This run uses the IHP SG13G2 PDK with a modified .lib file. The gates' delay, capacitance and power values were changed, so the results differ from those of the original IHP SG13G2. The other PDK files (.lef, .gds, wire RC) are unchanged.

**src/rtl/sprite_draw_arbiter.sv**
```systemverilog
// Round-robin arbiter that shares one sprite drawer between N_REQ game-logic clients.
// Optional BUSY watchdog enabled by defining DRAW_TIMEOUT_EN (default build: no watchdog).
module sprite_draw_arbiter #(
    parameter int N_REQ   = 3,
    parameter int SPR_W   = 3,
    parameter int TIMEOUT = 4096
) (
    input  logic                   clock,
    input  logic                   reset,
    input  logic [N_REQ-1:0]       req,
    input  logic [SPR_W*N_REQ-1:0] req_sprite,
    input  logic [9*N_REQ-1:0]     req_x,
    input  logic [8*N_REQ-1:0]     req_y,
    output logic [N_REQ-1:0]       grant,
    output logic [N_REQ-1:0]       done,
    output logic                   drw_start,
    output logic [SPR_W-1:0]       drw_sprite,
    output logic [8:0]             drw_x,
    output logic [7:0]             drw_y,
    input  logic                   drw_done,
    output logic                   busy,
    output logic                   timeout_err
);

    localparam int PW = $clog2(N_REQ);

    if (N_REQ < 2 || N_REQ > 8 || TIMEOUT < 2 || TIMEOUT > 65535) begin : g_param_check
        $error("sprite_draw_arbiter: parameter out of range");
    end

    typedef enum logic [1:0] {
        IDLE  = 2'd0,
        START = 2'd1,
        BUSY  = 2'd2,
        DONE  = 2'd3
    } state_t;

    state_t        state;
    logic [PW-1:0] ptr;
    logic [PW-1:0] win;
    logic [PW-1:0] pick;
    logic          found;
    logic          expire;

    // First requester at or above ptr, wrapping around.
    always_comb begin
        found = 1'b0;
        pick  = '0;
        for (int i = 0; i < N_REQ; i++) begin
            if (!found && req[(int'(ptr) + i) % N_REQ]) begin
                found = 1'b1;
                pick  = PW'((int'(ptr) + i) % N_REQ);
            end
        end
    end

    assign busy = (state != IDLE);

`ifdef DRAW_TIMEOUT_EN
    logic [15:0] cnt;

    // Expiry is flagged on the edge where cnt would reach TIMEOUT-1.
    assign expire = (cnt == 16'(TIMEOUT - 2));

    always_ff @(posedge clock or posedge reset) begin
        if (reset) begin
            cnt         <= '0;
            timeout_err <= 1'b0;
        end else begin
            timeout_err <= (state == BUSY) && !drw_done && expire;
            if (state == BUSY)
                cnt <= cnt + 16'd1;
            else
                cnt <= '0;
        end
    end
`else
    assign expire      = 1'b0;
    assign timeout_err = 1'b0;
`endif

    always_ff @(posedge clock or posedge reset) begin
        if (reset) begin
            state      <= IDLE;
            ptr        <= '0;
            win        <= '0;
            grant      <= '0;
            done       <= '0;
            drw_start  <= 1'b0;
            drw_sprite <= '0;
            drw_x      <= '0;
            drw_y      <= '0;
        end else begin
            drw_start <= 1'b0;
            done      <= '0;
            case (state)
                IDLE: begin
                    if (found) begin
                        state      <= START;
                        win        <= pick;
                        grant      <= N_REQ'(1) << pick;
                        drw_start  <= 1'b1;
                        drw_sprite <= req_sprite[SPR_W*pick +: SPR_W];
                        drw_x      <= req_x[9*pick +: 9];
                        drw_y      <= req_y[8*pick +: 8];
                    end
                end
                START: state <= BUSY;
                BUSY: begin
                    if (drw_done || expire) begin
                        state <= DONE;
                        done  <= grant;
                    end
                end
                DONE: begin
                    state <= IDLE;
                    grant <= '0;
                    ptr   <= (win == PW'(N_REQ - 1)) ? '0 : win + PW'(1);
                end
                default: state <= IDLE;
            endcase
        end
    end

endmodule
```
**config.mk**
```make
export PLATFORM = ihp-sg13g2
export DESIGN_NAME = sprite_draw_arbiter
export DESIGN_NICKNAME = d
export VERILOG_FILES = /design/src/rtl/sprite_draw_arbiter.sv
export SDC_FILE = /design/constraint.sdc
export NUM_CORES = 1
export LEC_CHECK = 0
export ABC_CLOCK_PERIOD_IN_PS = 1400
export BUFFER_PORTS_ARGS = -buffer_cell sg13g2_buf_4
export CORE_ASPECT_RATIO = 1.25
export CORE_MARGIN = 18
export CORE_UTILIZATION = 52
export CTS_BUF_LIST = sg13g2_buf_16
export DETAILED_ROUTE_END_ITERATION = 16
export LIB_FILES = /design/modified/sg13g2_stdcell_typ_1p20V_25C.lib
export PLACE_DENSITY = 0.87
export SYNTH_ARGS = -nofsm -noshare
export SYNTH_HDL_FRONTEND = slang
export SYNTH_SLANG_ARGS = --single-unit
```
**constraint.sdc**
```tcl
create_clock -name clock -period 1.4 [get_ports clock]
set_clock_uncertainty 0.05 [all_clocks]
set_input_delay 0.07 -clock clock [delete_from_list [all_inputs] [get_ports clock]]
set_output_delay 0.07 -clock clock [all_outputs]
set_load 0.05 [all_outputs]
```
**ihp-sg13g2_excerpts/config.mk**
```make
# Excerpt of ihp-sg13g2/config.mk
# A value set with ?= is a default, which the design's own settings replace.
export DONT_USE_CELLS += \
sg13g2_lgcp_1 \
sg13g2_sighold \
sg13g2_slgcp_1 \
sg13g2_dfrbp_2
export CORE_MARGIN ?= 17.5
export PLACE_DENSITY ?= 0.65
export MIN_ROUTING_LAYER    ?= Metal2
export MAX_ROUTING_LAYER    ?= Metal5
```
**ihp-sg13g2_excerpts/tech.lef**
```lef
# Excerpt of ihp-sg13g2/lef/sg13g2_tech.lef
LAYER Metal2
  TYPE ROUTING ;
  DIRECTION VERTICAL ;
  PITCH 0.48 ;
  WIDTH 0.20 ;
END Metal2
LAYER Metal3
  TYPE ROUTING ;
  DIRECTION HORIZONTAL ;
  PITCH 0.42 ;
  WIDTH 0.20 ;
END Metal3
LAYER Metal4
  TYPE ROUTING ;
  DIRECTION VERTICAL ;
  PITCH 0.48 ;
  WIDTH 0.20 ;
END Metal4
LAYER Metal5
  TYPE ROUTING ;
  DIRECTION HORIZONTAL ;
  PITCH 0.42 ;
  WIDTH 0.20 ;
END Metal5
# Excerpt of ihp-sg13g2/lef/sg13g2_stdcell.lef
SITE CoreSite
  CLASS CORE ;
  SIZE 0.48 BY 3.78 ;
END CoreSite
```
**ihp-sg13g2_excerpts/setRC.tcl**
```tcl
# Excerpt of ihp-sg13g2/setRC.tcl
# kohm/um and pF/um, for estimates until the routed wires are extracted.
set_layer_rc -layer Metal2 -resistance 2.53519E-03 -capacitance 1.69121E-04
set_layer_rc -layer Metal3 -resistance 1.54329E-03 -capacitance 1.82832E-04
set_layer_rc -layer Metal4 -resistance 6.31424E-04 -capacitance 1.66454E-04
set_layer_rc -layer Metal5 -resistance 6.84051E-04 -capacitance 8.57431E-05
set_wire_rc -signal -resistance 2.07259E-03 -capacitance 1.73072E-04
set_wire_rc -clock -resistance 2.48603E-03 -capacitance 1.44812E-04
```
**ihp-sg13g2_excerpts/modified/cells.lib**
```liberty
/* modified .lib: these are not the original PDK's values */
/* Excerpt of the modified library that the flow read. Cells: for some kinds of gate, the type with
   the most total area after synthesis of the first run. It also covers part of the worst setup path
   after layout of the first run. Some of that path's arcs have their delay table, with only the
   index points near the path's slews and loads. Further tables are examples, with their first few
   index points only. Everything else is left out. */
/* /design/modified/sg13g2_stdcell_typ_1p20V_25C.lib (modified) */
library (sg13g2_stdcell_typ_1p20V_25C) {
  delay_model : table_lookup;
  capacitive_load_unit (1,pf);
  leakage_power_unit : "1pW";
  time_unit : "1ns";
  voltage_unit : "1V";
  nom_voltage : 1.2;
  power_lut_template (POWER_7x7ds1) {
    variable_1 : input_transition_time;
    variable_2 : total_output_net_capacitance;
  }
  lu_table_template (TIMING_DELAY_7x7ds1) {
    variable_1 : input_net_transition;
    variable_2 : total_output_net_capacitance;
  }
  power_lut_template (passive_POWER_7x1ds1) {
    variable_1 : input_transition_time;
  }
  cell (sg13g2_a221oi_1) {
    area : 14.5152;
    cell_leakage_power : 220.998;
    pin (Y) {
      direction : "output";
      function : "!((A1*A2)+(B1*B2)+C1)";
      timing () {
        related_pin : "A1";
        timing_sense : negative_unate;
        timing_type : combinational;
        cell_rise (TIMING_DELAY_7x7ds1) {
          index_1 ("0.0186, 0.0966");
          index_2 ("0.001, 0.0234");
          values ( \
            "0.137759, 0.396482", \
            "0.174327, 0.435762" \
          );
        }
      }
      internal_power () {
        related_pin : "C1";
        rise_power (POWER_7x7ds1) {
          index_1 ("0.0186, 0.0966, 0.174");
          index_2 ("0.001, 0.0234");
          values ( \
            "0.00481847, 0.00522247", \
            "0.00463321, 0.00491348", \
            "0.00480724, 0.00491988" \
          );
        }
      }
    }
    pin (A1) {
      direction : "input";
      capacitance : 0.00246224;
      rise_capacitance : 0.00244124;
      fall_capacitance : 0.00248324;
    }
    pin (A2) {
      direction : "input";
      capacitance : 0.00249205;
      rise_capacitance : 0.00253213;
      fall_capacitance : 0.00245198;
    }
    pin (B1) {
      direction : "input";
      capacitance : 0.00242736;
      rise_capacitance : 0.00242045;
      fall_capacitance : 0.00243427;
    }
    pin (B2) {
      direction : "input";
      capacitance : 0.00250709;
      rise_capacitance : 0.00256076;
      fall_capacitance : 0.00245343;
    }
    pin (C1) {
      direction : "input";
      capacitance : 0.0023704;
      rise_capacitance : 0.0024347;
      fall_capacitance : 0.0023061;
    }
  }
  cell (sg13g2_and4_1) {
    area : 14.5152;
    cell_leakage_power : 244.573;
    pin (X) {
      direction : "output";
      function : "(A*B*C*D)";
      timing () {
        related_pin : "C";
        timing_sense : positive_unate;
        timing_type : combinational;
        cell_fall (TIMING_DELAY_7x7ds1) {
          index_1 ("0.0186, 0.0966, 0.174");
          index_2 ("0.001, 0.0234");
          values ( \
            "0.0693376, 0.125019", \
            "0.106135, 0.162548", \
            "0.13151, 0.189411" \
          );
        }
      }
      internal_power () {
        related_pin : "D";
        rise_power (POWER_7x7ds1) {
          index_1 ("0.0186, 0.0966, 0.174");
          index_2 ("0.001, 0.0234");
          values ( \
            "0.019301, 0.0197553", \
            "0.0189258, 0.0194969", \
            "0.0189167, 0.0192566" \
          );
        }
      }
    }
    pin (A) {
      direction : "input";
      capacitance : 0.00239347;
      rise_capacitance : 0.00237996;
      fall_capacitance : 0.00240697;
    }
    pin (B) {
      direction : "input";
      capacitance : 0.00252075;
      rise_capacitance : 0.00255556;
      fall_capacitance : 0.00248592;
    }
    pin (C) {
      direction : "input";
      capacitance : 0.0025161;
      rise_capacitance : 0.00256032;
      fall_capacitance : 0.00247188;
    }
    pin (D) {
      direction : "input";
      capacitance : 0.00252414;
      rise_capacitance : 0.00257789;
      fall_capacitance : 0.00247038;
    }
  }
  cell (sg13g2_buf_1) {
    area : 7.2576;
    cell_leakage_power : 114.73;
    pin (X) {
      direction : "output";
      function : "A";
    }
    pin (A) {
      direction : "input";
      capacitance : 0.00174281;
      rise_capacitance : 0.0017654;
      fall_capacitance : 0.00172022;
    }
  }
  cell (sg13g2_buf_2) {
    area : 9.072;
    pin (X) {
      direction : "output";
      function : "A";
      timing () {
        related_pin : "A";
        timing_sense : positive_unate;
        timing_type : combinational;
        cell_fall (TIMING_DELAY_7x7ds1) {
          index_1 ("0.174, 0.3294");
          index_2 ("0.001, 0.0468, 0.078");
          values ( \
            "0.117547, 0.18033, 0.214645", \
            "0.150189, 0.217587, 0.251846" \
          );
        }
      }
    }
    pin (A) {
      direction : "input";
      capacitance : 0.00201683;
      rise_capacitance : 0.00205051;
      fall_capacitance : 0.00198315;
    }
  }
  cell (sg13g2_dfrbpq_1) {
    area : 48.9888;
    cell_leakage_power : 474.78;
    pin (Q) {
      direction : "output";
      function : "IQ";
    }
    pin (CLK) {
      direction : "input";
      capacitance : 0.00288047;
      rise_capacitance : 0.00308812;
      fall_capacitance : 0.0026382;
      internal_power () {
        rise_power (passive_POWER_7x1ds1) {
          index_1 ("0.0186, 0.0966, 0.174");
          values ( \
            "0.0154655, 0.0149247, 0.0149617" \
          );
        }
      }
    }
    pin (D) {
      direction : "input";
      capacitance : 0.0014764;
      rise_capacitance : 0.00146591;
      fall_capacitance : 0.00148691;
    }
    pin (RESET_B) {
      direction : "input";
      capacitance : 0.00529013;
      rise_capacitance : 0.00530045;
      fall_capacitance : 0.00528152;
    }
    ff (IQ,IQN) {
      clear : "RESET_B'";
      clocked_on : "CLK";
      next_state : "D";
    }
  }
  cell (sg13g2_dfrbpq_2) {
    area : 50.8032;
    pin (Q) {
      direction : "output";
      function : "IQ";
      timing () {
        related_pin : "CLK";
        timing_sense : non_unate;
        timing_type : rising_edge;
        cell_fall (TIMING_DELAY_7x7ds1) {
          index_1 ("0.0186, 0.0966");
          index_2 ("0.001, 0.0468");
          values ( \
            "0.181808, 0.249794", \
            "0.222767, 0.290675" \
          );
        }
      }
    }
    pin (CLK) {
      direction : "input";
      capacitance : 0.00289022;
      rise_capacitance : 0.00309823;
      fall_capacitance : 0.00264754;
    }
    pin (D) {
      direction : "input";
      capacitance : 0.00148021;
      rise_capacitance : 0.00146986;
      fall_capacitance : 0.00149057;
    }
    pin (RESET_B) {
      direction : "input";
      capacitance : 0.00533595;
      rise_capacitance : 0.00534672;
      fall_capacitance : 0.00532697;
    }
    ff (IQ,IQN) {
      clear : "RESET_B'";
      clocked_on : "CLK";
      next_state : "D";
    }
  }
  cell (sg13g2_inv_1) {
    area : 5.4432;
    cell_leakage_power : 71.1936;
    pin (Y) {
      direction : "output";
      function : "!(A)";
      timing () {
        related_pin : "A";
        timing_sense : negative_unate;
        timing_type : combinational;
        cell_rise (TIMING_DELAY_7x7ds1) {
          index_1 ("0.0186, 0.0966");
          index_2 ("0.001, 0.0234, 0.039");
          values ( \
            "0.0189195, 0.0781051, 0.117886", \
            "0.0366467, 0.117189, 0.158555" \
          );
        }
      }
    }
    pin (A) {
      direction : "input";
      capacitance : 0.00229396;
      rise_capacitance : 0.00233536;
      fall_capacitance : 0.00225257;
    }
  }
  cell (sg13g2_nand2b_1) {
    area : 9.072;
    cell_leakage_power : 114.47;
    pin (Y) {
      direction : "output";
      function : "!(!A_N*B)";
    }
    pin (A_N) {
      direction : "input";
      capacitance : 0.00201796;
      rise_capacitance : 0.00204489;
      fall_capacitance : 0.00199103;
    }
    pin (B) {
      direction : "input";
      capacitance : 0.00272283;
      rise_capacitance : 0.00282934;
      fall_capacitance : 0.00261634;
    }
  }
  cell (sg13g2_nand3b_1) {
    area : 12.7008;
    pin (Y) {
      direction : "output";
      function : "!(!A_N*B*C)";
      timing () {
        related_pin : "A_N";
        timing_sense : positive_unate;
        timing_type : combinational;
        cell_fall (TIMING_DELAY_7x7ds1) {
          index_1 ("0.0186, 0.0966");
          index_2 ("0.001, 0.0234");
          values ( \
            "0.125644, 0.353194", \
            "0.17772, 0.405301" \
          );
        }
      }
    }
    pin (A_N) {
      direction : "input";
      capacitance : 0.0020003;
      rise_capacitance : 0.00202727;
      fall_capacitance : 0.00197333;
    }
    pin (B) {
      direction : "input";
      capacitance : 0.00267578;
      rise_capacitance : 0.00277091;
      fall_capacitance : 0.00258064;
    }
    pin (C) {
      direction : "input";
      capacitance : 0.00269086;
      rise_capacitance : 0.00280004;
      fall_capacitance : 0.00258168;
    }
  }
  cell (sg13g2_nor2b_1) {
    area : 9.072;
    cell_leakage_power : 132.863;
    pin (Y) {
      direction : "output";
      function : "!(A+!B_N)";
      timing () {
        related_pin : "A";
        timing_sense : negative_unate;
        timing_type : combinational;
        cell_rise (TIMING_DELAY_7x7ds1) {
          index_1 ("0.0186, 0.0966, 0.174");
          index_2 ("0.001, 0.0234");
          values ( \
            "0.0441525, 0.21011", \
            "0.0728176, 0.2542", \
            "0.0882704, 0.296003" \
          );
        }
      }
    }
    pin (A) {
      direction : "input";
      capacitance : 0.00274807;
      rise_capacitance : 0.00281754;
      fall_capacitance : 0.00267861;
    }
    pin (B_N) {
      direction : "input";
      capacitance : 0.00212997;
      rise_capacitance : 0.00215836;
      fall_capacitance : 0.0021016;
    }
  }
  cell (sg13g2_o21ai_1) {
    area : 9.072;
    cell_leakage_power : 134.238;
    pin (Y) {
      direction : "output";
      function : "!((A1+A2)*B1)";
      timing () {
        related_pin : "A2";
        timing_sense : negative_unate;
        timing_type : combinational;
        cell_rise (TIMING_DELAY_7x7ds1) {
          index_1 ("0.0186, 0.0966, 0.174");
          index_2 ("0.001, 0.0234");
          values ( \
            "0.0643322, 0.238", \
            "0.0966871, 0.277191", \
            "0.119396, 0.315475" \
          );
        }
      }
    }
    pin (A1) {
      direction : "input";
      capacitance : 0.00269724;
      rise_capacitance : 0.00277134;
      fall_capacitance : 0.00262314;
    }
    pin (A2) {
      direction : "input";
      capacitance : 0.00267248;
      rise_capacitance : 0.00282203;
      fall_capacitance : 0.00252293;
    }
    pin (B1) {
      direction : "input";
      capacitance : 0.0025677;
      rise_capacitance : 0.0026397;
      fall_capacitance : 0.00249571;
    }
  }
  cell (sg13g2_or4_1) {
    area : 14.5152;
    cell_leakage_power : 91.8407;
    pin (X) {
      direction : "output";
      function : "(A+B+C+D)";
      timing () {
        related_pin : "B";
        timing_sense : positive_unate;
        timing_type : combinational;
        cell_fall (TIMING_DELAY_7x7ds1) {
          index_1 ("0.0186, 0.0966");
          index_2 ("0.001, 0.0234");
          values ( \
            "0.201271, 0.297766", \
            "0.230715, 0.327385" \
          );
        }
      }
    }
    pin (A) {
      direction : "input";
      capacitance : 0.00214792;
      rise_capacitance : 0.00215885;
      fall_capacitance : 0.00213698;
    }
    pin (B) {
      direction : "input";
      capacitance : 0.00207263;
      rise_capacitance : 0.00210177;
      fall_capacitance : 0.00204351;
    }
    pin (C) {
      direction : "input";
      capacitance : 0.00204544;
      rise_capacitance : 0.00208776;
      fall_capacitance : 0.00200314;
    }
    pin (D) {
      direction : "input";
      capacitance : 0.0019773;
      rise_capacitance : 0.00206385;
      fall_capacitance : 0.00189075;
    }
  }
  cell (sg13g2_tielo) {
    area : 7.2576;
    cell_leakage_power : 80.4087;
    pin (L_LO) {
      direction : "output";
      function : "0";
    }
  }
  cell (sg13g2_xnor2_1) {
    area : 14.5152;
    cell_leakage_power : 255.145;
    pin (Y) {
      direction : "output";
      function : "!(A^B)";
      timing () {
        related_pin : "A";
        timing_sense : non_unate;
        timing_type : combinational;
        cell_rise (TIMING_DELAY_7x7ds1) {
          index_1 ("0.0186, 0.0966");
          index_2 ("0.001, 0.0234");
          values ( \
            "0.0957371, 0.32809", \
            "0.144211, 0.384706" \
          );
        }
      }
    }
    pin (A) {
      direction : "input";
      capacitance : 0.00410391;
      rise_capacitance : 0.00412814;
      fall_capacitance : 0.00407968;
    }
    pin (B) {
      direction : "input";
      capacitance : 0.00371447;
      rise_capacitance : 0.00373002;
      fall_capacitance : 0.00369892;
    }
  }
}
```
(results with the modified .lib)
### Yosys cells after proc, flatten, opt, wreduce, memory -nomap -nowiden

Cells that the tools add are included.
W data, S select, Z words.

* word-level logic and storage cells: 65
* input bits: 66
* output and inout port bits: 29
* bits in registers: 33

* multiplexer cells: 25
* shifts and indexed selects: 4
* reduce and logical (&&, ||, !) cells: 10
* order comparisons: 3
* divide/modulo/power cells: 3
* multipliers: 2
* $add $sub $neg: 3
* equal/unequal tests: 6

Operator list (number)
* $lt A32 B4 Y1 const B: 3
* $mod A32 B3 Y32 const B: 2
* $mod A3 B3 Y32 const B: 1
* $shiftx A27 B7 Y9: 1
* $shiftx A24 B6 Y8: 1
* $mux W2: 6
* $mux W1: 11
* $mux W3: 3
* $shiftx A9 B5 Y3: 1
* $pmux W2 S4: 1
* $bmux W1 S2: 3
* $eq A2 B2 Y1 const B: 3
* $mul A4 B2 Y6 const A: 1
* $pmux W3 S2: 1
* $reduce_and A2 Y1: 3
* $mul A2 B2 Y4 const A: 1
* $ne A2 B2 Y1 const B: 2
* $reduce_bool A2 Y1: 2
* $add A2 B1 Y3 const B: 1
* $add A2 B2 Y3 const B: 1
* $shl A1 B2 Y3 const A: 1
* $add A2 B1 Y2 const B: 1
* $eq A2 B1 Y1 const B: 1
* $logic_and A1 B1 Y1: 2
* 2 further kinds: 3

### Depth between registers and ports, before layout

Gate-level depths: netlist of the first run.

* word-level depth: 14
* gate-level depth with buffers: 7

### Least setup slack after synthesis of the first run

Ideal clock, no wire load.

* path kind: register -> register
* from: register state[0]
* to: register drw_sprite[1]
* stages on the path, launching flop included: 7
* path slack: 0.182 ns
* path buffers: 2
* arrival time: 1.028 ns
* required time: 1.210 ns
* path through: dfrbpq_1 -> buf_2 -> nor2_1 -> inv_1 -> buf_1 -> or4_1 -> o21ai_1

* cells in the longest elaborated chain, start to end: 2

RTL lines
* start, declared: line 38 `state_t state;`
* start signal, assigned: line 84 `state <= IDLE;`
* start signal, assigned: line 99 `state <= START;`
* start signal, assigned: line 108 `START: state <= BUSY;`
* $logic_not A2 Y1: line 96 `case (state)`
* $reduce_and A2 Y1 (no source line)
* end signal, assigned: line 103 `drw_sprite <= req_sprite[SPR_W*pick +: SPR_W];`
* end, declared: line 17 `output logic [SPR_W-1:0] drw_sprite,`

Every way passes these cells.
A chain may end at the register's enable or synchronous reset.

### Worst setup path in the final report of the first run

* from: register ptr[0]
* to: register drw_x[7]

* cells in the longest elaborated chain, start to end: 13
* elaborated cells between the ends (all ways): 27
* those cells by class: 2 x add/sub; 1 x mul; 3 x div; 1 x shift; 15 x mux; 5 x reduce/logical

RTL lines
* start, declared: line 39 `logic [PW-1:0] ptr;`
* start signal, assigned: line 118 `ptr <= (win == PW'(N_REQ - 1)) ? '0 : win + PW'(1);`
* parallel branches: the longest is 13 deep, another holds $mod A32 B3 Y32
* end signal, assigned: line 104 `drw_x <= req_x[9*pick +: 9];`
* end, declared: line 18 `output logic [8:0] drw_x,`

Several ways; the timed one is not identified. The select of a mux whose other input is x is not followed.

### The excerpt's cells in the synthesized netlist of the first run

Cells by type
* dfrbpq_1: number 33, area 1616.6 um^2
* a221oi_1: number 22, area 319.3 um^2
* and4_1: number 20, area 290.3 um^2
* or4_1: number 20, area 290.3 um^2
* nand2b_1: number 26, area 235.9 um^2
* o21ai_1: number 24, area 217.7 um^2
* buf_1: number 26, area 188.7 um^2
* nor2b_1: number 20, area 181.4 um^2
* inv_1: number 26, area 141.5 um^2
* buf_2: number 6, area 54.4 um^2
* nand3b_1: number 2, area 25.4 um^2
* xnor2_1: number 1, area 14.5 um^2
* tielo: number 1, area 7.3 um^2
* types not in the excerpt (11): number 66, area 602.3 um^2
* total: number 293, area 4185.7 um^2

### Cell delays on the worst setup path of the routed design of the first run

Loads are pin plus wire capacitance. Wire resistance can move a delay away from a plain table lookup.

* path kind: register -> register
* clock arrival at the launching flip-flop: 0.1401 ns

Arc by arc
* dfrbpq_2: arc CLK to Q, edge in and out rise to fall, input wire delay 0.0000 ns, input transition 0.0197 ns, fanout 6, load capacitance 0.0236 pF, cell delay 0.2159 ns, output arrival 0.3559 ns
* nand3b_1: arc A_N to Y, edge in and out fall to fall, input wire delay 0.0002 ns, input transition 0.0531 ns, fanout 3, load capacitance 0.0120 pF, cell delay 0.2604 ns, output arrival 0.6165 ns
* buf_2: arc A to X, edge in and out fall to fall, input wire delay 0.0001 ns, input transition 0.2085 ns, fanout 6, load capacitance 0.0231 pF, cell delay 0.1554 ns, output arrival 0.7720 ns
* and4_1: arc C to X, edge in and out fall to fall, input wire delay 0.0002 ns, input transition 0.0507 ns, fanout 1, load capacitance 0.0033 pF, cell delay 0.0901 ns, output arrival 0.8624 ns
* or4_1: arc B to X, edge in and out fall to fall, input wire delay 0.0000 ns, input transition 0.0242 ns, fanout 1, load capacitance 0.0123 pF, cell delay 0.2521 ns, output arrival 1.1145 ns
* o21ai_1: arc A2 to Y, edge in and out fall to rise, input wire delay 0.0002 ns, input transition 0.0790 ns, fanout 1, load capacitance 0.0047 pF, cell delay 0.1186 ns, output arrival 1.2333 ns

* arrival time: 1.2333 ns
* required time: 1.3412 ns
* path slack: 0.1078 ns

(results with the modified .lib)
==> flow_metrics.tcl, run 1 <==
set metrics [dict create \
    cts-buffers-inserted 9 \
    avgViaCountPerCell 5.94 \
    first_pass_iters 4 \
    fill_cells 345 \
    antenna_found_initial 0 \
    grt_usage_pct 9.16 \
    nets 478 \
    hp-class "input port to register" \
    drive_above_1_share_pct 26.6 \
    initialDrtViolationCount 162 \
    slew_violations 0 \
    hp-start "req_y[17]" \
    gp_congestion 0.507 \
    final.min_clock_period_ps 1290 \
    whs_path_depth 3 \
    rsz0062_at_grt "no" \
    worstPathRequired_ps 1340 \
    critPathSlowestCell "nand3b_1" \
    grt_pass1_vias 2552 \
    wl_per_cell_um 24.9 \
    cts.path.max_buffers 2 \
    synth_common_cells "dfrbpq_1, buf_1, inv_1, nand2b_1, nand2_1" \
    p_per_area_mw_per_mm2 1200 \
    r2r_cells 5 \
    grt_pass1_wl_mm 16.1 \
    synth_nets 359 \
    synth_top_area_share_pct 38.6 \
    critPathLaunchType "register" \
    cts_htree_levels 3 \
    start_util_pct 53.5 \
    fin_tns_setup_ps 0 \
    worst-r2r-setup-slack_ps 110 \
    min_to "drw_y[1]$_DFFE_PP0P_" \
    synthFlopType "dfrbpq_1" \
    fmax_mhz 774 \
    hold_violations 0 \
    die_y_um 136 \
    worstPathMaxFanout 6 \
    dieArea_sq_mm 0.0158 \
    relSlewSlack_pct 89.8 \
    place_area_sq_mm 0.00559 \
    timing.rr.end "drw_x[7]$_DFFE_PP0P_" \
    power.share.clock_pct 24.0 \
    nWellTaps 0 \
    drv_fanout 0 \
    intPower_w 0.00545 \
    coreArea_sq_mm 0.00783 \
    grt_overflow 0 \
    avgSynthCellArea_sq_um 14.3 \
    yosysSeqAreaShare_pct 38.6 \
    remaining_drc_errors 0 \
    num_vias 2479 \
    yosysTopAreaCell "dfrbpq_1" \
    syn_to_final_growth_pct 44.7 \
    power_switching_w 0.00181 \
    critPathCaptureType "register" \
    ir_worst_vdd_mv 8.27 \
    clock-sinks 33 \
    pwr-share-seq_pct 38.7 \
    clock_latency_ps 140 \
    row_count 26 \
    finalCritPeriodShare_pct 92.3 \
    path_clk_slew_ps 20 \
    r2r-start "ptr[0]$_DFFE_PP0P_" \
    path_cells "nand3b_1 -> buf_2 -> and4_1 -> or4_1 -> o21ai_1" \
    synth_area_leaders "dfrbpq_1, a221oi_1, and4_1" \
    setup-violations-final 0 \
    io_pins 95 \
    path_class "register to register" \
    syn_inst 293 \
    cts_tree "built" \
    ys_warn_count 1 \
    status "finished clean" \
    hpwl_mm 8.43 \
    wl_mm 10.4 \
    max_stage_delay_ps 260 \
    fin_area_sq_mm 0.00606 \
    grt_max_degree 9 \
    yosysMostFrequentCell "dfrbpq_1" \
    cp.arrival_ps 1230 \
    ctsHoldBuffers 0 \
    max_slew.worst_pin.slew_ps 257 \
    drv_cap 0 \
    die_w_um 116 \
    combPwrFrac_pct 37.3 \
    detail-route-antenna-nets 0 \
    swShare_pct 25.0 \
    portBuffers 93 \
    diodes 0 \
    total_leakage_power_nw 196 \
    cts-root-buf "buf_16" \
    synth-seq-cells 33 \
    synth_area_sq_mm 0.00419 \
    synth.distinct_cells 24 \
]
[worst max-delay path by stage]
stage                          from                   endpoint  slack (ps)
2_1_floorplan  state[0]$_DFFE_PP0P_  drw_sprite[1]$_DFFE_PP0P_         180
3_3_place_gp                 req[0]       drw_y[6]$_DFFE_PP0P_         130
3_5_place_dp     ptr[1]$_DFFE_PP0P_       drw_y[6]$_DFFE_PP0P_          -6
4_1_cts          ptr[1]$_DFFE_PP0P_       drw_y[6]$_DFFE_PP0P_          40
5_1_grt          ptr[0]$_DFFE_PP0P_       drw_x[1]$_DFFE_PP0P_          20
6_report         ptr[0]$_DFFE_PP0P_       drw_x[7]$_DFFE_PP0P_         110
[stage by stage]
step           utilization [%]  hold slack (ps)  setup slack (ps)  cells  total power, W
2_1_floorplan                -              170               182    293         0.00445
3_3_place_gp              71.4              235               131    400         0.00542
3_5_place_dp              71.4              237             -5.70    400         0.00548
4_1_cts                   77.2             85.6              37.8    417         0.00727
5_1_grt                   77.4             86.0              22.4    417         0.00752
6_report                  77.4             94.1               108    417         0.00726
[power by group through the flow]
stage | combinational [W] | clock [W] | sequential, W
finish | 0.00271 | 0.00174 | 0.00281
global route | 0.00288 | 0.00179 | 0.00285
CTS | 0.00271 | 0.00176 | 0.00281
detailed placement | 0.00267 | 0 | 0.00281
global placement | 0.00262 | 0 | 0.00280
floorplan | 0.00110 | 0 | 0.00335
[sequential cells by signal, summed over array words and instances (netlist names)]
signal	cells
state	2
drw_y	8
done	3
ptr	2
drw_x	9
drw_sprite	3
grant	3
win	2
drw_start	1
[final cells by class]
class	count	area [sq um]	share of cell area, %
Clock buffer	9	408	6.74
Clock inverter	7	38.1	0.629
Inverter	26	142	2.34
Multi-Input combinational cell	200	2130	35.2
Sequential cell	33	1620	26.7
Tie cell	1	7.26	0.120
Timing Repair Buffer	141	1710	28.2
[what timing repair did]
item / 4_1_cts / 5_1_grt
setup buffers: 1 / 0
resized for setup: 0 / 5
setup endpoints to repair: 1 / 21
pin swaps: 1 / 4
[worst max-delay path, delay by kind of cell, from the launching register on]
| family | cells | cell delay (ps) |
|---|---|---|
| AO/OA/AOI/OAI | 1 | 120 |
| buffers and inverters | 1 | 160 |
| flip-flops | 1 | 220 |
| AND/OR/NAND/NOR | 3 | 600 |
[layout by cell type, fill, tap and decap left out]
| cell | instances |
|---|---|
| buf_4 | 93 |
| buf_1 | 42 |
| inv_1 | 33 |
| dfrbpq_1 | 31 |
| nand2b_1 | 26 |
| nand2_1 | 25 |
| o21ai_1 | 24 |
| a221oi_1 | 22 |
| and4_1 | 20 |
| a21oi_1 | 20 |
| or4_1 | 20 |
| nor2b_1 | 20 |
| buf_16 | 9 |
| buf_2 | 6 |
| nor2_1 | 4 |
| and2_1 | 4 |
| nor3_1 | 2 |
| nand3b_1 | 2 |
| or2_1 | 2 |
| a22oi_1 | 2 |
| a21o_1 | 2 |
| nand3_1 | 2 |
| dfrbpq_2 | 2 |
| a21o_2 | 1 |
| xnor2_1 | 1 |
| xor2_1 | 1 |
| tielo | 1 |
[layer usage]
metal	global-route usage, %	up-vias	routed length (um)
Metal2	26.3	1110	6080
Metal1	-	1308	-
Metal5	0	-	4
Metal3	12.3	59	4040
Metal4	0.315	2	268
[cells by family after synthesis]
family / count (synthesis) / synth area share, %
DFF: 33 / 38.6
buffers and inverters: 59 / 10.3
other: 1 / 0.173
xor gates and xnor gates: 2 / 0.694
and+or+nand+nor: 127 / 31.6
AOI/OAI and AO/OA: 71 / 18.6
Note: power is estimated with default switching activity, not from simulation.
==> run 2: changes to the inputs <==
- ABC_AREA: unset -> 1
- CORE_UTILIZATION: 52 -> 49
- PLACE_DENSITY: 0.87 -> 0.86
(results with the modified .lib)
==> flow_metrics.tcl, run 2 <==
set metrics [dict create \
    status "finished, violations left" \
    violations "setup timing" \
    grt_usage_pct 9.53 \
    start_util_pct 51.2 \
    portBuffers 93 \
    synth_top_area_share_pct 46.5 \
    synthFlopType "dfrbpq_1" \
    setup_slack_ps -252 \
    worstPathRequired_ps 1340 \
    ir_worst_vdd_mv 9.87 \
    clock-sinks 33 \
    cp_common_cell "o21ai_1" \
    antenna_found_initial 0 \
    avgSynthCellArea_sq_um 13.6 \
    coreArea_sq_mm 0.00679 \
    syn_inst 255 \
    dieArea_sq_mm 0.0145 \
    hp-class "input port to register" \
    fill_cells 251 \
    wl_per_cell_um 24.8 \
    critPathLaunchType "register" \
    synth.distinct_cells 24 \
    grt_max_degree 9 \
    wl_metal2_mm 5.95 \
    path_class "register to register" \
    synth_common_cells "o21ai_1, inv_1, dfrbpq_1" \
    wl_mm 10.1 \
    cp.arrival_ps 1590 \
    cts_tree "built" \
    fin_area_sq_mm 0.00571 \
    grt_pass1_wl_mm 15.1 \
    dp.cells 380 \
    hpwl_mm 7.57 \
    synth_area_leaders "dfrbpq_1, o21ai_1, inv_1" \
    grt_pass1_vias 2181 \
    path_clk_slew_ps 20 \
    max_slew.worst_pin.slew_ps 260 \
    cts-root-buf "buf_16" \
    row_count 24 \
    finalCritPeriodShare_pct 118 \
    detail-route-antenna-nets 0 \
    final.min_clock_period_ps 1650 \
    ys_warn_count 1 \
    drv_cap 0 \
    critPathCaptureType "register" \
    nets 470 \
    nWellTaps 0 \
    final_cell_mix "buf_4, o21ai_1, inv_1" \
    fmax_mhz 605 \
    wl_metal4_um 512 \
    first_pass_iters 4 \
    slew_violations 0 \
    synth_nets 321 \
    diodes 0 \
    die_y_um 130 \
    total_leakage_power_nw 147 \
    grt_overflow 0 \
    clock_latency_ps 140 \
    avgViaCountPerCell 5.61 \
    setup-violations-final 21 \
    place_area_sq_mm 0.00504 \
    synth_area_sq_mm 0.00348 \
    initialDrtViolationCount 177 \
    yosysSeqAreaShare_pct 46.5 \
    route.metal3.wl_mm 3.67 \
    relSlewSlack_pct 89.6 \
    yosysTopAreaCell "dfrbpq_1" \
    gp_congestion 0.516 \
    layout.cells.non_filler 409 \
    cts.path.max_buffers 2 \
    die_w_um 111 \
    fin_hold_ws_ps 119 \
    drive_above_1_share_pct 35.2 \
    biggestRegsByFlops "drw_x (9), drw_y (8)" \
    path_cells "and2_2 -> o21ai_1 -> a21oi_2 -> nor2_2 -> nor2b_2 -> buf_2 -> buf_8 -> nor2b_2 -> nor2b_1 -> o21ai_1 -> o21ai_1" \
    cts-buffers-inserted 9 \
    final_common_cell "buf_4" \
    rsz0062_at_grt "yes" \
    syn_to_final_growth_pct 64.2 \
    max_stage_delay_ps 220 \
    remaining_drc_errors 0 \
    fin_tns_setup_ps -4520 \
    cts_htree_levels 3 \
    p_per_area_mw_per_mm2 1410 \
    largest-register "drw_x" \
    yosysMostFrequentCell "o21ai_1" \
    synth-seq-cells 33 \
    largest_reg_flops 9 \
    hold_violations 0 \
    drv_fanout 0 \
    worstPathMaxFanout 7 \
    num_vias 2295 \
    critPathSlowestCell "dfrbpq_2" \
    io_pins 95 \
]
run 2: changes by cell type in the layout (fill, tap and decap cells not counted), sizes merged, moves of 14 or more:
cell    delta
o21ai     +41
a21oi     -14
nor2      +14
and4      -20
or4       -20
nor3      +16
a221oi    -22
run 2: power breakdown:
group	internal, W	switching, W
clock network	0.00144	0.000312
logic	0.00181	0.00171
registers	0.00264	0.000149
run 2: path summary, 6_finish.rpt:
path | start | endpoint | slack (ps) | cells after the start
setup / recovery | ptr[1]$_DFFE_PP0P_ | drw_sprite[0]$_DFFE_PP0P_ | -250 | 11
hold / removal | req_y[5] | drw_y[5]$_DFFE_PP0P_ | 120 | 3
setup reg to reg | ptr[1]$_DFFE_PP0P_ | drw_sprite[0]$_DFFE_PP0P_ | -250 | 11
hold reg to reg | grant[0]$_DFFE_PP0P_ | done[0]$_DFF_PP0_ | 260 | 2
max in group asynchronous | reset | done[2]$_DFF_PP0_ | 710 | 4
min in group asynchronous | reset | drw_x[4]$_DFFE_PP0P_ | 200 | 2
run 2: cells by family (layout without fill, tap and decap cells):
kind of cell	Yosys count	count (layout)	share of synthesized area, %
AO/OA/AOI/OAI	71	71	18.5
flip-flops	33	33	46.5
other	1	1	0.209
buffers and inverters	52	206	10.1
AND/OR/NAND/NOR	98	98	24.7
run 2: layer usage:
metal | vias to the layer above | global-route usage, % | share of wire [%]
Metal5 | - | 0 | 0
Metal4 | 0 | 0.614 | 5.1
Metal3 | 91 | 12.0 | 36
Metal2 | 1054 | 27.5 | 59
Metal1 | 1150 | - | -
run 2: repair_timing:
item                       in CTS  in global routing
gates resized for setup        18                 12
hold buffers                    0                  0
setup buffers                   7                  8
pin swaps                       7                  7
setup endpoints to repair      23                 23
run 2: critical path, delay by kind of cell (launching register included):
family	cells	cell delay (ps)
compound gates	4	510
flops	1	220
buf+inv	2	190
simple gates	5	530
run 2: per-stage QoR:
step / setup slack [ps] / util [%] / total power [W]
floorplan: 41.5 / - / 0.00457
global placement: -83.3 / 74.2 / 0.00568
detailed placement: -186 / 74.2 / 0.00576
CTS: -108 / 82.5 / 0.00779
global route: -382 / 84.1 / 0.00840
finish: -252 / 84.1 / 0.00807
run 2: layout make-up:
class / instances / area, sq um / share of cell area, %
clock inverters: 7 / 38.1 / 0.667
inverters: 38 / 218 / 3.81
multi-input cells: 169 / 1550 / 27.1
tie cells: 1 / 7.26 / 0.127
flip-flops and latches: 33 / 1620 / 28.4
repair buffers: 152 / 1870 / 32.8
clock buffers: 9 / 408 / 7.15
==> run 3: changes to the inputs <==
- CORE_UTILIZATION: 49 -> 39
- PLACE_DENSITY: 0.86 -> 0.71
- RECOVER_POWER: unset -> 25
(results with the modified .lib)
==> flow_metrics.tcl, run 3 (same netlist as run 2, synthesis figures left out) <==
set metrics [dict create \
    status "finished, violations left" \
    violations "setup timing" \
    die_y_um 142 \
    wl_per_cell_um 21.6 \
    finalCritPeriodShare_pct 108 \
    hpwl_mm 7.53 \
    remaining_drc_errors 0 \
    max_slew.worst_pin.slew_ps 263 \
    syn_to_final_growth_pct 60.8 \
    dp.cells 383 \
    p_per_area_mw_per_mm2 1410 \
    clock_latency_ps 140 \
    final_cell_mix "buf_4, o21ai_1, buf_1" \
    drv_fanout 0 \
    power_switching_w 0.00202 \
    avgViaCountPerCell 4.89 \
    die_w_um 120 \
    min_to "drw_y[5]$_DFFE_PP0P_" \
    grt_pass1_wl_mm 13.6 \
    rsz0062_at_grt "yes" \
    critPathLaunchType "register" \
    fmax_mhz 660 \
    fin_hold_ws_ps 97.0 \
    detail-route-antenna-nets 0 \
    pwr-share-seq_pct 35.1 \
    grt_overflow 0 \
    slew_violations 0 \
    r2r_cells 11 \
    nets 464 \
    metal2_usage_pct 20.2 \
    nWellTaps 0 \
    swShare_pct 25.6 \
    cts-root-buf "buf_16" \
    wl_mm 8.72 \
    setup_slack_ps -116 \
    combPwrFrac_pct 42.9 \
    start_util_pct 40.6 \
    grt_usage_pct 7.39 \
    metal3_usage_pct 10.4 \
    intPower_w 0.00587 \
    coreArea_sq_mm 0.00857 \
    drv_cap 0 \
    grt_max_degree 9 \
    total_leakage_power_nw 282 \
    worstPathMaxFanout 5 \
    clock-sinks 33 \
    cts_htree_levels 3 \
    setup-violations-final 21 \
    cp.arrival_ps 1470 \
    whs_path_depth 3 \
    drive_above_1_share_pct 31.8 \
    path_clk_slew_ps 20 \
    final.min_clock_period_ps 1520 \
    gp_congestion 0.533 \
    hp-class "input port to register" \
    final_util_pct 65.3 \
    largest-register "drw_x" \
    initialDrtViolationCount 84 \
    row_count 27 \
    diodes 0 \
    hold_violations 0 \
    final_common_cell "buf_4" \
    antenna_found_initial 0 \
    first_pass_iters 4 \
    power.share.clock_pct 22.0 \
    worst-r2r-setup-slack_ps -120 \
    cts.path.max_buffers 2 \
    dieArea_sq_mm 0.0171 \
    worstPathRequired_ps 1360 \
    critPathCaptureType "register" \
    io_pins 95 \
    path_class "register to register" \
    num_vias 1971 \
    globalRoute.busiestLayer "Metal2" \
    cts_tree "built" \
    layout.cells.non_filler 403 \
    biggestRegsByFlops "drw_x (9), drw_y (8)" \
    relSlewSlack_pct 89.5 \
    timing.rr.end "drw_x[3]$_DFFE_PP0P_" \
    r2r-start "ptr[1]$_DFFE_PP0P_" \
    hp-start "req_y[5]" \
    cts-buffers-inserted 9 \
    largest_reg_flops 9 \
    grt_pass1_vias 2095 \
    use_metal4_pct 0 \
    portBuffers 93 \
    ir_worst_vdd_mv 16.2 \
]
run 3: changes by cell type in the layout (fill, tap and decap cells not counted), sizes merged:
cell,before,now
dlygate4sd2,0,1
buf,161,154
run 3: worst max-delay path by stage:
stage	startpoint	to	slack, ps
2_1_floorplan	ptr[1]$_DFFE_PP0P_	drw_y[5]$_DFFE_PP0P_	40
3_3_place_gp	ptr[0]$_DFFE_PP0P_	drw_y[3]$_DFFE_PP0P_	-70
3_5_place_dp	ptr[0]$_DFFE_PP0P_	drw_y[0]$_DFFE_PP0P_	-150
4_1_cts	ptr[1]$_DFFE_PP0P_	drw_x[5]$_DFFE_PP0P_	-110
5_1_grt	ptr[1]$_DFFE_PP0P_	drw_y[4]$_DFFE_PP0P_	-260
6_report	ptr[1]$_DFFE_PP0P_	drw_x[3]$_DFFE_PP0P_	-120
run 3: repair_timing:
| action | CTS | global route |
|---|---|---|
| pin swaps | 3 | 4 |
| setup buffers | 4 | 0 |
| hold buffers | 0 | 0 |
| cloned | 0 | 0 |
| setup endpoints to repair | 21 | 23 |
| resized for setup | 14 | 5 |
run 3: final cells by class:
| class | count | area, sq um |
|---|---|---|
| inverter | 38 | 214 |
| multi-input combinational | 169 | 1520 |
| tie | 1 | 7.26 |
| timing repair buffer | 146 | 1790 |
| sequential | 33 | 1620 |
| clock buffer | 9 | 408 |
| fill | 492 | 2980 |
| clock inverter | 7 | 38.1 |
run 3: routing by layer:
metal / vias to the layer above / part of all wire, % / wire, um
Metal1: 1139 / - / -
Metal2: 817 / 61 / 5320
Metal3: 15 / 38 / 3320
Metal4: 0 / 0.96 / 84
Metal5: - / 0 / 0
run 3: metrics by stage:
| stage | area, sq um | setup TNS [ps] | setup slack, ps | power (W) |
|---|---|---|---|---|
| 6_report | 5600 | -1800 | -116 | 0.00788 |
| 5_1_grt | 5600 | -4490 | -256 | 0.00825 |
| 4_1_cts | 5640 | -1560 | -106 | 0.00794 |
| 3_5_place_dp | 5070 | -2550 | -154 | 0.00581 |
| 3_3_place_gp | 5070 | -1190 | -74.8 | 0.00575 |
| 2_1_floorplan | 3480 | 0 | 41.5 | 0.00457 |
run 3: power by group through the flow:
stage | sequential, W | combinational, W | clock, W
after floorplan | 0.00330 | 0.00127 | 0
after global placement | 0.00277 | 0.00298 | 0
after detailed placement | 0.00278 | 0.00303 | 0
after CTS | 0.00278 | 0.00341 | 0.00176
after global routing | 0.00281 | 0.00365 | 0.00179
final | 0.00277 | 0.00338 | 0.00174
run 3: worst max-delay path: stages (launching register included):
cell and delay (ps):
dfrbpq_2 210, and2_2 100, buf_1 70, o21ai_1 110
a21oi_1 80, nor2_2 90, nor2b_2 180, nand2_2 120
buf_2 110, buf_8 80, o21ai_1 100, o21ai_1 80
